File: src/rtl/instruction_fetch_unit.sv
// Instruction fetch unit: drives the fetch PC to a combinational instruction memory,
// buffers returned words in a small prefetch FIFO, and handles redirect/flush and halt.
module instruction_fetch_unit #(
  parameter int unsigned         ADDR_W    = 16,
  parameter int unsigned         INSTR_W   = 16,
  parameter int unsigned         DEPTH     = 2,
  parameter logic [ADDR_W-1:0]   RESET_PC  = 16'h0000,
  parameter logic [INSTR_W-1:0]  HALT_WORD = 16'hFFFF
) (
  input  logic               clk_i,
  input  logic               rst_i,
  output logic [ADDR_W-1:0]  imem_addr_o,
  input  logic [INSTR_W-1:0] imem_instr_i,
  input  logic               redirect_i,
  input  logic [ADDR_W-1:0]  redirect_target_i,
  output logic               instr_valid_o,
  input  logic               instr_ready_i,
  output logic [INSTR_W-1:0] instr_o,
  output logic [ADDR_W-1:0]  instr_pc_o,
  output logic               halted_o
);

  localparam int unsigned CNT_W = $clog2(DEPTH + 1);
  localparam int unsigned PTR_W = $clog2(DEPTH);

  localparam logic [1:0] ST_FETCH     = 2'd0;
  localparam logic [1:0] ST_HALT_PEND = 2'd1;
  localparam logic [1:0] ST_HALTED    = 2'd2;

  logic [1:0]         state_q, state_d;
  logic [ADDR_W-1:0]  pc_q, pc_d;
  logic [CNT_W-1:0]   cnt_q, cnt_d;
  logic [PTR_W-1:0]   rd_ptr_q, rd_ptr_d;
  logic [PTR_W-1:0]   wr_ptr_q, wr_ptr_d;
  logic               valid_q, valid_d;
  logic               halted_q, halted_d;
  logic [INSTR_W-1:0] instr_mem_q [DEPTH];
  logic [ADDR_W-1:0]  pc_mem_q    [DEPTH];

  logic pop;
  logic pop_eff;
  logic push;
  logic flush;

  assign imem_addr_o   = pc_q;
  assign instr_valid_o = valid_q;
  assign instr_o       = instr_mem_q[rd_ptr_q];
  assign instr_pc_o    = pc_mem_q[rd_ptr_q];
  assign halted_o      = halted_q;

  assign pop = valid_q & instr_ready_i;

  // Next-state: fetch/capture decision, redirect flush, FIFO bookkeeping, halt drain
  always_comb begin
    state_d  = state_q;
    pc_d     = pc_q;
    push     = 1'b0;
    flush    = 1'b0;
    pop_eff  = 1'b0;
    cnt_d    = cnt_q;
    rd_ptr_d = rd_ptr_q;
    wr_ptr_d = wr_ptr_q;
    valid_d  = 1'b0;
    halted_d = 1'b0;

    case (state_q)
      ST_FETCH: begin
        if (redirect_i) begin
          flush = 1'b1;
          pc_d  = redirect_target_i & ~ADDR_W'(1);
        end else if ((cnt_q < CNT_W'(DEPTH)) || pop) begin
          if (imem_instr_i == HALT_WORD) begin
            state_d = ST_HALT_PEND;
          end else begin
            push = 1'b1;
            pc_d = pc_q + ADDR_W'(2);
          end
        end
      end
      ST_HALT_PEND: begin
        if (redirect_i) begin
          flush   = 1'b1;
          pc_d    = redirect_target_i & ~ADDR_W'(1);
          state_d = ST_FETCH;
        end
      end
      ST_HALTED: begin
        state_d = ST_HALTED;
      end
      default: begin
        state_d = ST_FETCH;
      end
    endcase

    // A pop coincident with a flush never reaches decode
    pop_eff = pop & ~flush;

    if (flush) begin
      cnt_d    = '0;
      rd_ptr_d = '0;
      wr_ptr_d = '0;
    end else begin
      cnt_d    = cnt_q + CNT_W'(push) - CNT_W'(pop_eff);
      rd_ptr_d = rd_ptr_q + PTR_W'(pop_eff);
      wr_ptr_d = wr_ptr_q + PTR_W'(push);
    end

    if ((state_d == ST_HALT_PEND) && (cnt_d == '0)) begin
      state_d = ST_HALTED;
    end

    valid_d  = (cnt_d != '0) && (state_d != ST_HALTED);
    halted_d = (state_d == ST_HALTED);
  end

  // State, pointer and output registers
  always_ff @(posedge clk_i or posedge rst_i) begin
    if (rst_i) begin
      state_q  <= ST_FETCH;
      pc_q     <= RESET_PC;
      cnt_q    <= '0;
      rd_ptr_q <= '0;
      wr_ptr_q <= '0;
      valid_q  <= 1'b0;
      halted_q <= 1'b0;
    end else begin
      state_q  <= state_d;
      pc_q     <= pc_d;
      cnt_q    <= cnt_d;
      rd_ptr_q <= rd_ptr_d;
      wr_ptr_q <= wr_ptr_d;
      valid_q  <= valid_d;
      halted_q <= halted_d;
    end
  end

  // Prefetch storage; cleared on reset so the head reads as zero
  always_ff @(posedge clk_i or posedge rst_i) begin
    if (rst_i) begin
      for (int i = 0; i < int'(DEPTH); i++) begin
        instr_mem_q[i] <= '0;
        pc_mem_q[i]    <= '0;
      end
    end else if (push) begin
      instr_mem_q[wr_ptr_q] <= imem_instr_i;
      pc_mem_q[wr_ptr_q]    <= pc_q;
    end
  end

endmodule

File: config.mk
export PLATFORM = ihp-sg13g2
export DESIGN_NAME = instruction_fetch_unit
export DESIGN_NICKNAME = d
export VERILOG_FILES = /design/src/rtl/instruction_fetch_unit.sv
export SDC_FILE = /design/constraint.sdc
export NUM_CORES = 1
export LEC_CHECK = 0
export BUFFER_PORTS_ARGS = -buffer_cell sg13g2_buf_2
export CAP_MARGIN = 40
export CORE_MARGIN = 20
export CORE_UTILIZATION = 44
export DETAILED_ROUTE_END_ITERATION = 16
export GPL_TIMING_DRIVEN = 0
export PLACE_DENSITY = 0.71
export REMOVE_ABC_BUFFERS = 1
export SLEW_MARGIN = 30
export SYNTH_ARGS = -nofsm -noshare
export SYNTH_HDL_FRONTEND = slang
export SYNTH_SLANG_ARGS = --single-unit
File: constraint.sdc
create_clock -name clk_i -period 5.12 [get_ports clk_i]
set_clock_uncertainty 0.15 [all_clocks]
set_input_delay 0.256 -clock clk_i [delete_from_list [all_inputs] [get_ports clk_i]]
set_output_delay 0.256 -clock clk_i [all_outputs]
set_load 0.03 [all_outputs]
==> impl_metrics.ini, run 1 <==
[power_and_ir_drop]
power_leakage_uw = 0.511
vdd_drop_max_uv = 1670
power_uw = 2420
power_density_nw_per_um2 = 264

[drt]
avgRoutedWirePerCell_um = 30.2
firstDrtPassIters = 4
ant_nets = 0
vias_per_cell = 6.24
dr_wl_metal4_um = 153
dr_wl_metal3_um = 7000
highest_layer = Metal4
wl_um = 15300
drc = 0
drtIter0Drc = 136
vias = 3168
drt-metal2-wl_um = 8170

[layout]
n_antenna_cell = 0
seqCellArea_um2 = 4120
syn_to_final_growth_pct = 22.0
nets = 534
multi_input_area_um2 = 3020
layout_commonest_cell = mux2_1
nFillCells = 839
layout_common_cells = 87 x mux2_1, 84 x dfrbpq_1, 82 x buf_2, 45 x buf_1, 29 x o21ai_1
drive_above_1_share_pct = 21.5
final_core_util_pct = 56.3

[hold_path]
hp-start = redirect_target_i[15]
holdCritPathClass = in2reg
holdPathEnd = imem_addr_o[15]$_DFFE_PP0P_
worstHoldPathCells = 3

[worst_setup_path]
arrival_ns = 2.24
r2r_end = instr_mem_q[30]$_DFFE_PP0P_
endpoint_kind = flip-flop
rr_worst_depth = 9
crit_top_cell = buf_1
crit_required_ns = 5.19
critical_path.cell_chain = dlygate4sd3_1 > buf_2 > nand4_1 > or4_1 > nand2_2 > nor2_2 > buf_1 > buf_1 > buf_1 > mux2_1
r2r-start = halted_o$_DFF_PP0_
critPathLaunchType = primary input
crit_type = in2reg
r2r_slack_ns = 3.09
crit_path_top_delay_cell = dlygate4sd3_1
slowest_delay_ns = 0.36
cp_max_fo = 8

[die]
die_w_um = 170
io_pins = 86
start_util_pct = 46.1
die_y_um = 170
coreArea_um2 = 16200
dieArea_um2 = 29100
nWellTaps = 0
core.rowCount = 33

[global_route]
grt_overflow = 0
groute.usage.overall_pct = 7.33
grt_pass1_wl_um = 23700
antenna_found_initial = 0
grt_max_degree = 17
grt_pass1_vias = 3432

[clock_network]
ctsRootBufferMaster = buf_4
clockBufferDepth = 2
cts_tree = built
cts_max_level = 4
cts.sinks = 84
cts_buffers = 17
path_clk_slew_ns = 0.04
clk_latency_ns = 0.34

[sta]
hold-worst-slack_ns = 0.0101
fmax_ghz = 0.462
worstMarginPinSlew_ns = 0.283
finalSetupTns_ns = 0
setup_viol = 0
rsz0062_at_grt = no
period_share_pct = 42.3
drv_fanout = 1
relSlewSlack_pct = 88.7
hold_viol_final = 0
min_period_ns = 2.16
drv_slew = 0
setup_ws_ns = 2.96

[placed_design]
place_congestion = 0.503
io_buffer_count = 82
place_hpwl_um = 11500
pre_cts_slack_ns = 2.92

[logic_synthesis]
ys_warn_count = 1
ys_ff_latch = 84
yosysSeqAreaShare_pct = 55.0
synth_cells = 351
syn_avg_cell_area_um2 = 21.3
netlist_area_um2 = 7490
synthDistinctLibCells = 33

[status]
violations = fanout limit
outcome = finished, violations left

[run]
maxCapViolations = 0
[how the worst max path moves through the flow]
stage	startpoint	endpoint	slack (ns)	cells past startpoint
after global routing	imem_instr_i[7]	instr_mem_q[19]$_DFFE_PP0P_	2.82	10
after global placement	imem_instr_i[7]	pc_mem_q[2]$_DFFE_PP0P_	2.06	5
after detailed placement	imem_instr_i[7]	instr_mem_q[30]$_DFFE_PP0P_	2.92	9
final	imem_instr_i[7]	instr_mem_q[30]$_DFFE_PP0P_	2.96	10
after floorplan	halted_o$_DFF_PP0_	instr_mem_q[0]$_DFFE_PP0P_	2.94	4
after CTS	imem_instr_i[7]	instr_mem_q[30]$_DFFE_PP0P_	2.92	10
[Yosys cell counts (all sizes together)]
| library cell | n | area, um2 |
|---|---|---|
| nor4 | 4 | 43.5 |
| or3 | 2 | 25.4 |
| a21oi | 18 | 174 |
| nor3 | 3 | 27.2 |
| o21ai | 29 | 263 |
| and2 | 4 | 36.3 |
| or4 | 2 | 29.0 |
| inv | 9 | 49.0 |
| nor2b | 2 | 18.1 |
| buf | 25 | 296 |
| xor2 | 2 | 29.0 |
| nand2b | 7 | 63.5 |
| mux2 | 91 | 1660 |
| dfrbpq | 84 | 4120 |
| a21o | 3 | 38.1 |
| nand2 | 14 | 109 |
| and4 | 3 | 43.5 |
| a22oi | 8 | 86.8 |
| nand4 | 8 | 87.1 |
| nor2 | 14 | 105 |
| nand3 | 11 | 99.8 |
| tielo | 1 | 7.26 |
| or2 | 3 | 29.0 |
| a221oi | 2 | 29.0 |
| and3 | 2 | 25.4 |
[sequential cells by signal, summed over array words and instances (netlist names)]
register       flops
state_q            1
rd_ptr_q           1
pc_mem_q          30
instr_valid_o      1
imem_addr_o       15
halted_o           1
instr_mem_q       32
cnt_q              2
wr_ptr_q           1
[cell families after synthesis]
group	share of synthesized area [%]
AO/OA/AOI/OAI	7.90
XOR/XNOR	0.388
buffers and inverters	4.60
flip-flops	55.0
multiplexers	22.1
other	0.0969
AND/OR/NAND/NOR	9.91
[area by class of cell]
type                            instances  area share (%)
Clock inverter                         12           0.715
Tie cell                                2           0.159
Timing Repair Buffer                  152            16.2
Multi-Input combinational cell        232            33.1
Inverter                                9           0.536
Clock buffer                           17            4.29
Sequential cell                        84            45.0
[layer usage]
| metal | GRT usage [%] | vias up |
|---|---|---|
| Metal1 | - | 1641 |
| Metal2 | 18.5 | 1486 |
| Metal3 | 11.6 | 41 |
| Metal4 | 0 | 0 |
| Metal5 | 0 | - |
[where the power goes]
| part | switching, uW | internal [uW] |
|---|---|---|
| Clock | 178 | 243 |
| Sequential | 98.5 | 1230 |
| Combinational | 342 | 324 |
| Total | 619 | 1800 |
[through the flow]
step,cells,instance area [um2]
after detailed placement,454,8270
final,508,9140
after global placement,409,7940
after global routing,508,9140
after floorplan,327,7200
after CTS,506,9100
[what timing repair did]
action,in CTS,in global routing
setup buffers,0,0
gates resized for setup,0,0
setup endpoints to repair,0,0
hold buffers,23,2
hold endpoints to repair,39,2
[critical path, delay by kind of cell]
| family | cells | cell delay, ns |
|---|---|---|
| multiplexers | 1 | 0.22 |
| buffers and inverters | 5 | 1.18 |
| AND/OR/NAND/NOR | 4 | 0.58 |
Power figures use the tool's default switching activity.
==> inputs of run 2 (changes only) <==
==> constraint.sdc (replaced) <==
create_clock -name clk_i -period 2.1 [get_ports clk_i]
set_clock_uncertainty 0.15 [all_clocks]
set_input_delay 0.105 -clock clk_i [delete_from_list [all_inputs] [get_ports clk_i]]
set_output_delay 0.105 -clock clk_i [all_outputs]
set_load 0.03 [all_outputs]
==> impl_metrics.ini, run 2 (synthesis gave the netlist of run 1 again) <==
[placed_design]
placed_cell_area_um2 = 8270
place_hpwl_um = 11500
place_congestion = 0.503
io_buffer_count = 82
pre_cts_slack_ns = 0.0320

[run]
maxCapViolations = 0

[global_route]
grt_max_degree = 17
grt_overflow = 0
antenna_found_initial = 0
grt_pass1_wl_um = 23900
grt_pass1_vias = 3488
groute.usage.overall_pct = 7.35

[sta]
worstMarginPinSlew_ns = 0.280
setup_viol = 0
min_period_ns = 1.97
period_share_pct = 93.8
fmax_ghz = 0.508
relSlewSlack_pct = 88.8
hold_viol_final = 0
hold-worst-slack_ns = 0.0523
drv_fanout = 1
drv_slew = 0
setup_ws_ns = 0.130
rsz0062_at_grt = no

[power_and_ir_drop]
power_leakage_uw = 0.505
power_density_nw_per_um2 = 635
vdd_drop_max_uv = 4720
power_uw = 5900

[drt]
drc = 0
avgRoutedWirePerCell_um = 29.7
wl_um = 15300
drtIter0Drc = 138
ant_nets = 0
vias = 3204
firstDrtPassIters = 4
vias_per_cell = 6.20

[status]
outcome = finished, violations left
violations = fanout limit

[clock_network]
path_clk_slew_ns = 0.03
ctsRootBufferMaster = buf_4
cts_max_level = 4
clockBufferDepth = 2
clk_latency_ns = 0.34
cts_buffers = 17
cts_setup_buffers = 0
cts.sinks = 84
cts_tree = built

[die]
start_util_pct = 46.1
die_y_um = 170
nWellTaps = 0
dieArea_um2 = 29100
io_pins = 86
coreArea_um2 = 16200
die_w_um = 170
core.rowCount = 33

[worst_setup_path]
endpoint_kind = flip-flop
cp_max_fo = 8
critPathLaunchType = primary input
crit_type = in2reg
r2r_slack_ns = 0.15
crit_required_ns = 2.17
arrival_ns = 2.04

[layout]
layout_commonest_cell = mux2_1
drive_above_1_share_pct = 21.5
largest_register = instr_mem_q
syn_to_final_growth_pct = 24.0
n_antenna_cell = 0
nets = 543
fin_area_um2 = 9290
final_core_util_pct = 57.2
layout_common_cells = 87 x mux2_1, 84 x dfrbpq_1, 84 x buf_2, 43 x buf_1, 34 x dlygate4sd3_1
largest_reg_flops = 32

[hold_path]
holdCritPathClass = in2async
[run 2: area by class of cell]
cell class	instances	area (um2)
Multi-Input combinational cell	232	3020
Fill cell	832	6940
Clock inverter	12	65.3
Sequential cell	84	4120
Tie cell	2	14.5
Clock buffer	17	392
Timing Repair Buffer	161	1630
Inverter	9	49.0
[run 2: power by group]
group	internal [uW]	switching, uW
clock network	592	432
logic	800	835
registers	3000	240
[run 2: layer usage]
| metal | track usage, % | wire length (um) | up-vias |
|---|---|---|---|
| Metal2 | 18.6 | 8120 | 1512 |
| Metal1 | - | - | 1658 |
| Metal3 | 11.6 | 7060 | 34 |
| Metal5 | 0 | 0 | - |
| Metal4 | 0 | 163 | 0 |
[run 2: what timing repair did]
item / CTS / global route
resized for setup: 0 / 2
hold buffers: 34 / 0
setup endpoints to repair: 0 / 16
endpoints found under the hold margin: 53 / 0
[run 2: worst paths after layout]
path,start,cells after the start,to
max,imem_instr_i[7],9,instr_mem_q[4]$_DFFE_PP0P_
min,rst_i,3,pc_mem_q[8]$_DFFE_PP0P_
max reg2reg,halted_o$_DFF_PP0_,9,instr_mem_q[30]$_DFFE_PP0P_
min reg2reg,pc_mem_q[15]$_DFFE_PP0P_,2,pc_mem_q[15]$_DFFE_PP0P_
max in group asynchronous,rst_i,5,pc_mem_q[14]$_DFFE_PP0P_
min in group clk_i,pc_mem_q[15]$_DFFE_PP0P_,2,pc_mem_q[15]$_DFFE_PP0P_
[run 2: stage by stage]
step	instances	TNS, ns
after CTS	517	0
final	517	0
after detailed placement	454	0
after floorplan	327	-2.42
after global placement	409	-59.52
after global routing	517	0
[run 2: worst max-delay path, cell delays in order]
cell and delay, ns:
dlygate4sd3_1 0.35, buf_2 0.09, nand4_1 0.16, or4_1 0.37, nand3_1 0.08, buf_1 0.16, buf_1 0.23, buf_1 0.27
mux2_1 0.22
==> inputs of run 3 (changes only) <==
==> constraint.sdc (replaced) <==
create_clock -name clk_i -period 2.3 [get_ports clk_i]
set_clock_uncertainty 0.15 [all_clocks]
set_input_delay 0.115 -clock clk_i [delete_from_list [all_inputs] [get_ports clk_i]]
set_output_delay 0.115 -clock clk_i [all_outputs]
set_load 0.03 [all_outputs]
==> impl_metrics.ini, run 3 (synthesis gave the netlist of run 1 again) <==
[drt]
drc = 0
vias_per_cell = 6.21
ant_nets = 0
vias = 3209
firstDrtPassIters = 4
avgRoutedWirePerCell_um = 29.7
wl_um = 15400
drtIter0Drc = 130

[placed_design]
place_hpwl_um = 11500
placed_cell_area_um2 = 8270
place_congestion = 0.503
io_buffer_count = 82

[sta]
rsz0062_at_grt = no
setup_viol = 0
fmax_ghz = 0.492
drv_fanout = 1
period_share_pct = 88.3
hold-worst-slack_ns = 0.0585
worstMarginPinSlew_ns = 0.279
drv_slew = 0
hold_viol_final = 0
relSlewSlack_pct = 88.9
min_period_ns = 2.03

[power_and_ir_drop]
vdd_drop_max_uv = 4310
pwr-share-clk_pct = 17.4
power_leakage_uw = 0.505
p_int_uw = 4010
pwr-share-comb_pct = 27.7
p_sw_share_pct = 25.6
seq_power_share_pct = 54.9
p_switching_uw = 1380
power_density_nw_per_um2 = 580

[layout]
largest_register = instr_mem_q
layout_commonest_cell = mux2_1
n_antenna_cell = 0
nets = 543
syn_to_final_growth_pct = 24.0
layout_common_cells = 87 x mux2_1, 84 x dfrbpq_1, 82 x buf_2, 45 x buf_1, 34 x dlygate4sd3_1
drive_above_1_share_pct = 21.1
largest_reg_flops = 32
fin_area_um2 = 9280

[clock_network]
cts_max_level = 4
hold_buffers = 34
cts_setup_buffers = 0
ctsRootBufferMaster = buf_4
clockBufferDepth = 2
cts_buffers = 17
clk_latency_ns = 0.34
path_clk_slew_ns = 0.04
cts.sinks = 84
postCtsResizedCells = 0
cts_tree = built

[worst_setup_path]
endpoint_kind = flip-flop
cp_max_fo = 8
crit_type = reg2reg
critPathLaunchType = flip-flop
arrival_ns = 2.10
crit_required_ns = 2.37

[global_route]
grt_max_degree = 17
antenna_found_initial = 0
grt_pass1_wl_um = 23900
grt_pass1_vias = 3488
groute.usage.overall_pct = 7.35
grt_overflow = 0

[die]
nWellTaps = 0
start_util_pct = 46.1
core.rowCount = 33
die_w_um = 170
die_y_um = 170
dieArea_um2 = 29100
io_pins = 86
coreArea_um2 = 16200

[status]
violations = fanout limit
outcome = finished, violations left

[run]
maxCapViolations = 0

[hold_path]
holdCritPathClass = in2async
==> run 3: worst max-delay path, stage by stage, from the launching register on <==
cell      delay (ns)
dfrbpq_1        0.17
buf_1           0.13
or3_1           0.19
a21oi_2         0.09
nand2_2         0.16
nor2_2          0.07
buf_1           0.16
buf_1           0.28
buf_1           0.29
mux2_1          0.22
==> run 3: power groups by stage <==
| stage | clock [uW] | sequential (uW) | combinational, uW |
|---|---|---|---|
| after floorplan | 0 | 2990 | 963 |
| after detailed placement | 0 | 2980 | 1470 |
| after global placement | 0 | 3000 | 1430 |
| final | 935 | 2960 | 1490 |
| after CTS | 952 | 2960 | 1520 |
| after global routing | 1020 | 3000 | 1610 |
==> run 3: stage by stage <==
stage | setup slack [ns] | utilization (%) | TNS [ns] | instances | total power, uW
finish | 0.269 | 57.2 | 0 | 517 | 5390
global route | 0.107 | 57.2 | 0 | 517 | 5630
CTS | 0.229 | 57.2 | 0 | 517 | 5430
detailed placement | 0.232 | 51.0 | 0 | 454 | 4450
global placement | -0.623 | 49.0 | -35.47 | 409 | 4430
floorplan | 0.120 | - | 0 | 327 | 3950
==> run 3: area by class of cell <==
type / count / area (um2)
clock buffer: 17 / 392
clock inverter: 12 / 65.3
fill: 832 / 6940
inverter: 9 / 49.0
multi-input combinational: 232 / 3020
sequential: 84 / 4120
tie: 2 / 14.5
timing repair buffer: 161 / 1630
==> run 3: worst paths after layout <==
path | startpoint | to | slack [ns] | cells after the start
max in group asynchronous | rst_i | pc_mem_q[14]$_DFFE_PP0P_ | 1.30 | 5
max reg2reg | halted_o$_DFF_PP0_ | instr_mem_q[30]$_DFFE_PP0P_ | 0.27 | 9
min in group clk_i | pc_mem_q[15]$_DFFE_PP0P_ | pc_mem_q[15]$_DFFE_PP0P_ | 0.14 | 2
min | rst_i | pc_mem_q[8]$_DFFE_PP0P_ | 0.06 | 3
max | halted_o$_DFF_PP0_ | instr_mem_q[30]$_DFFE_PP0P_ | 0.27 | 9
min reg2reg | pc_mem_q[15]$_DFFE_PP0P_ | pc_mem_q[15]$_DFFE_PP0P_ | 0.14 | 2
==> run 3: per-layer routing <==
layer	wire (um)	GRT usage [%]	part of all wire (%)
Metal5	0	0	0
Metal4	137	0	0.89
Metal3	7060	11.6	46
Metal2	8160	18.6	53
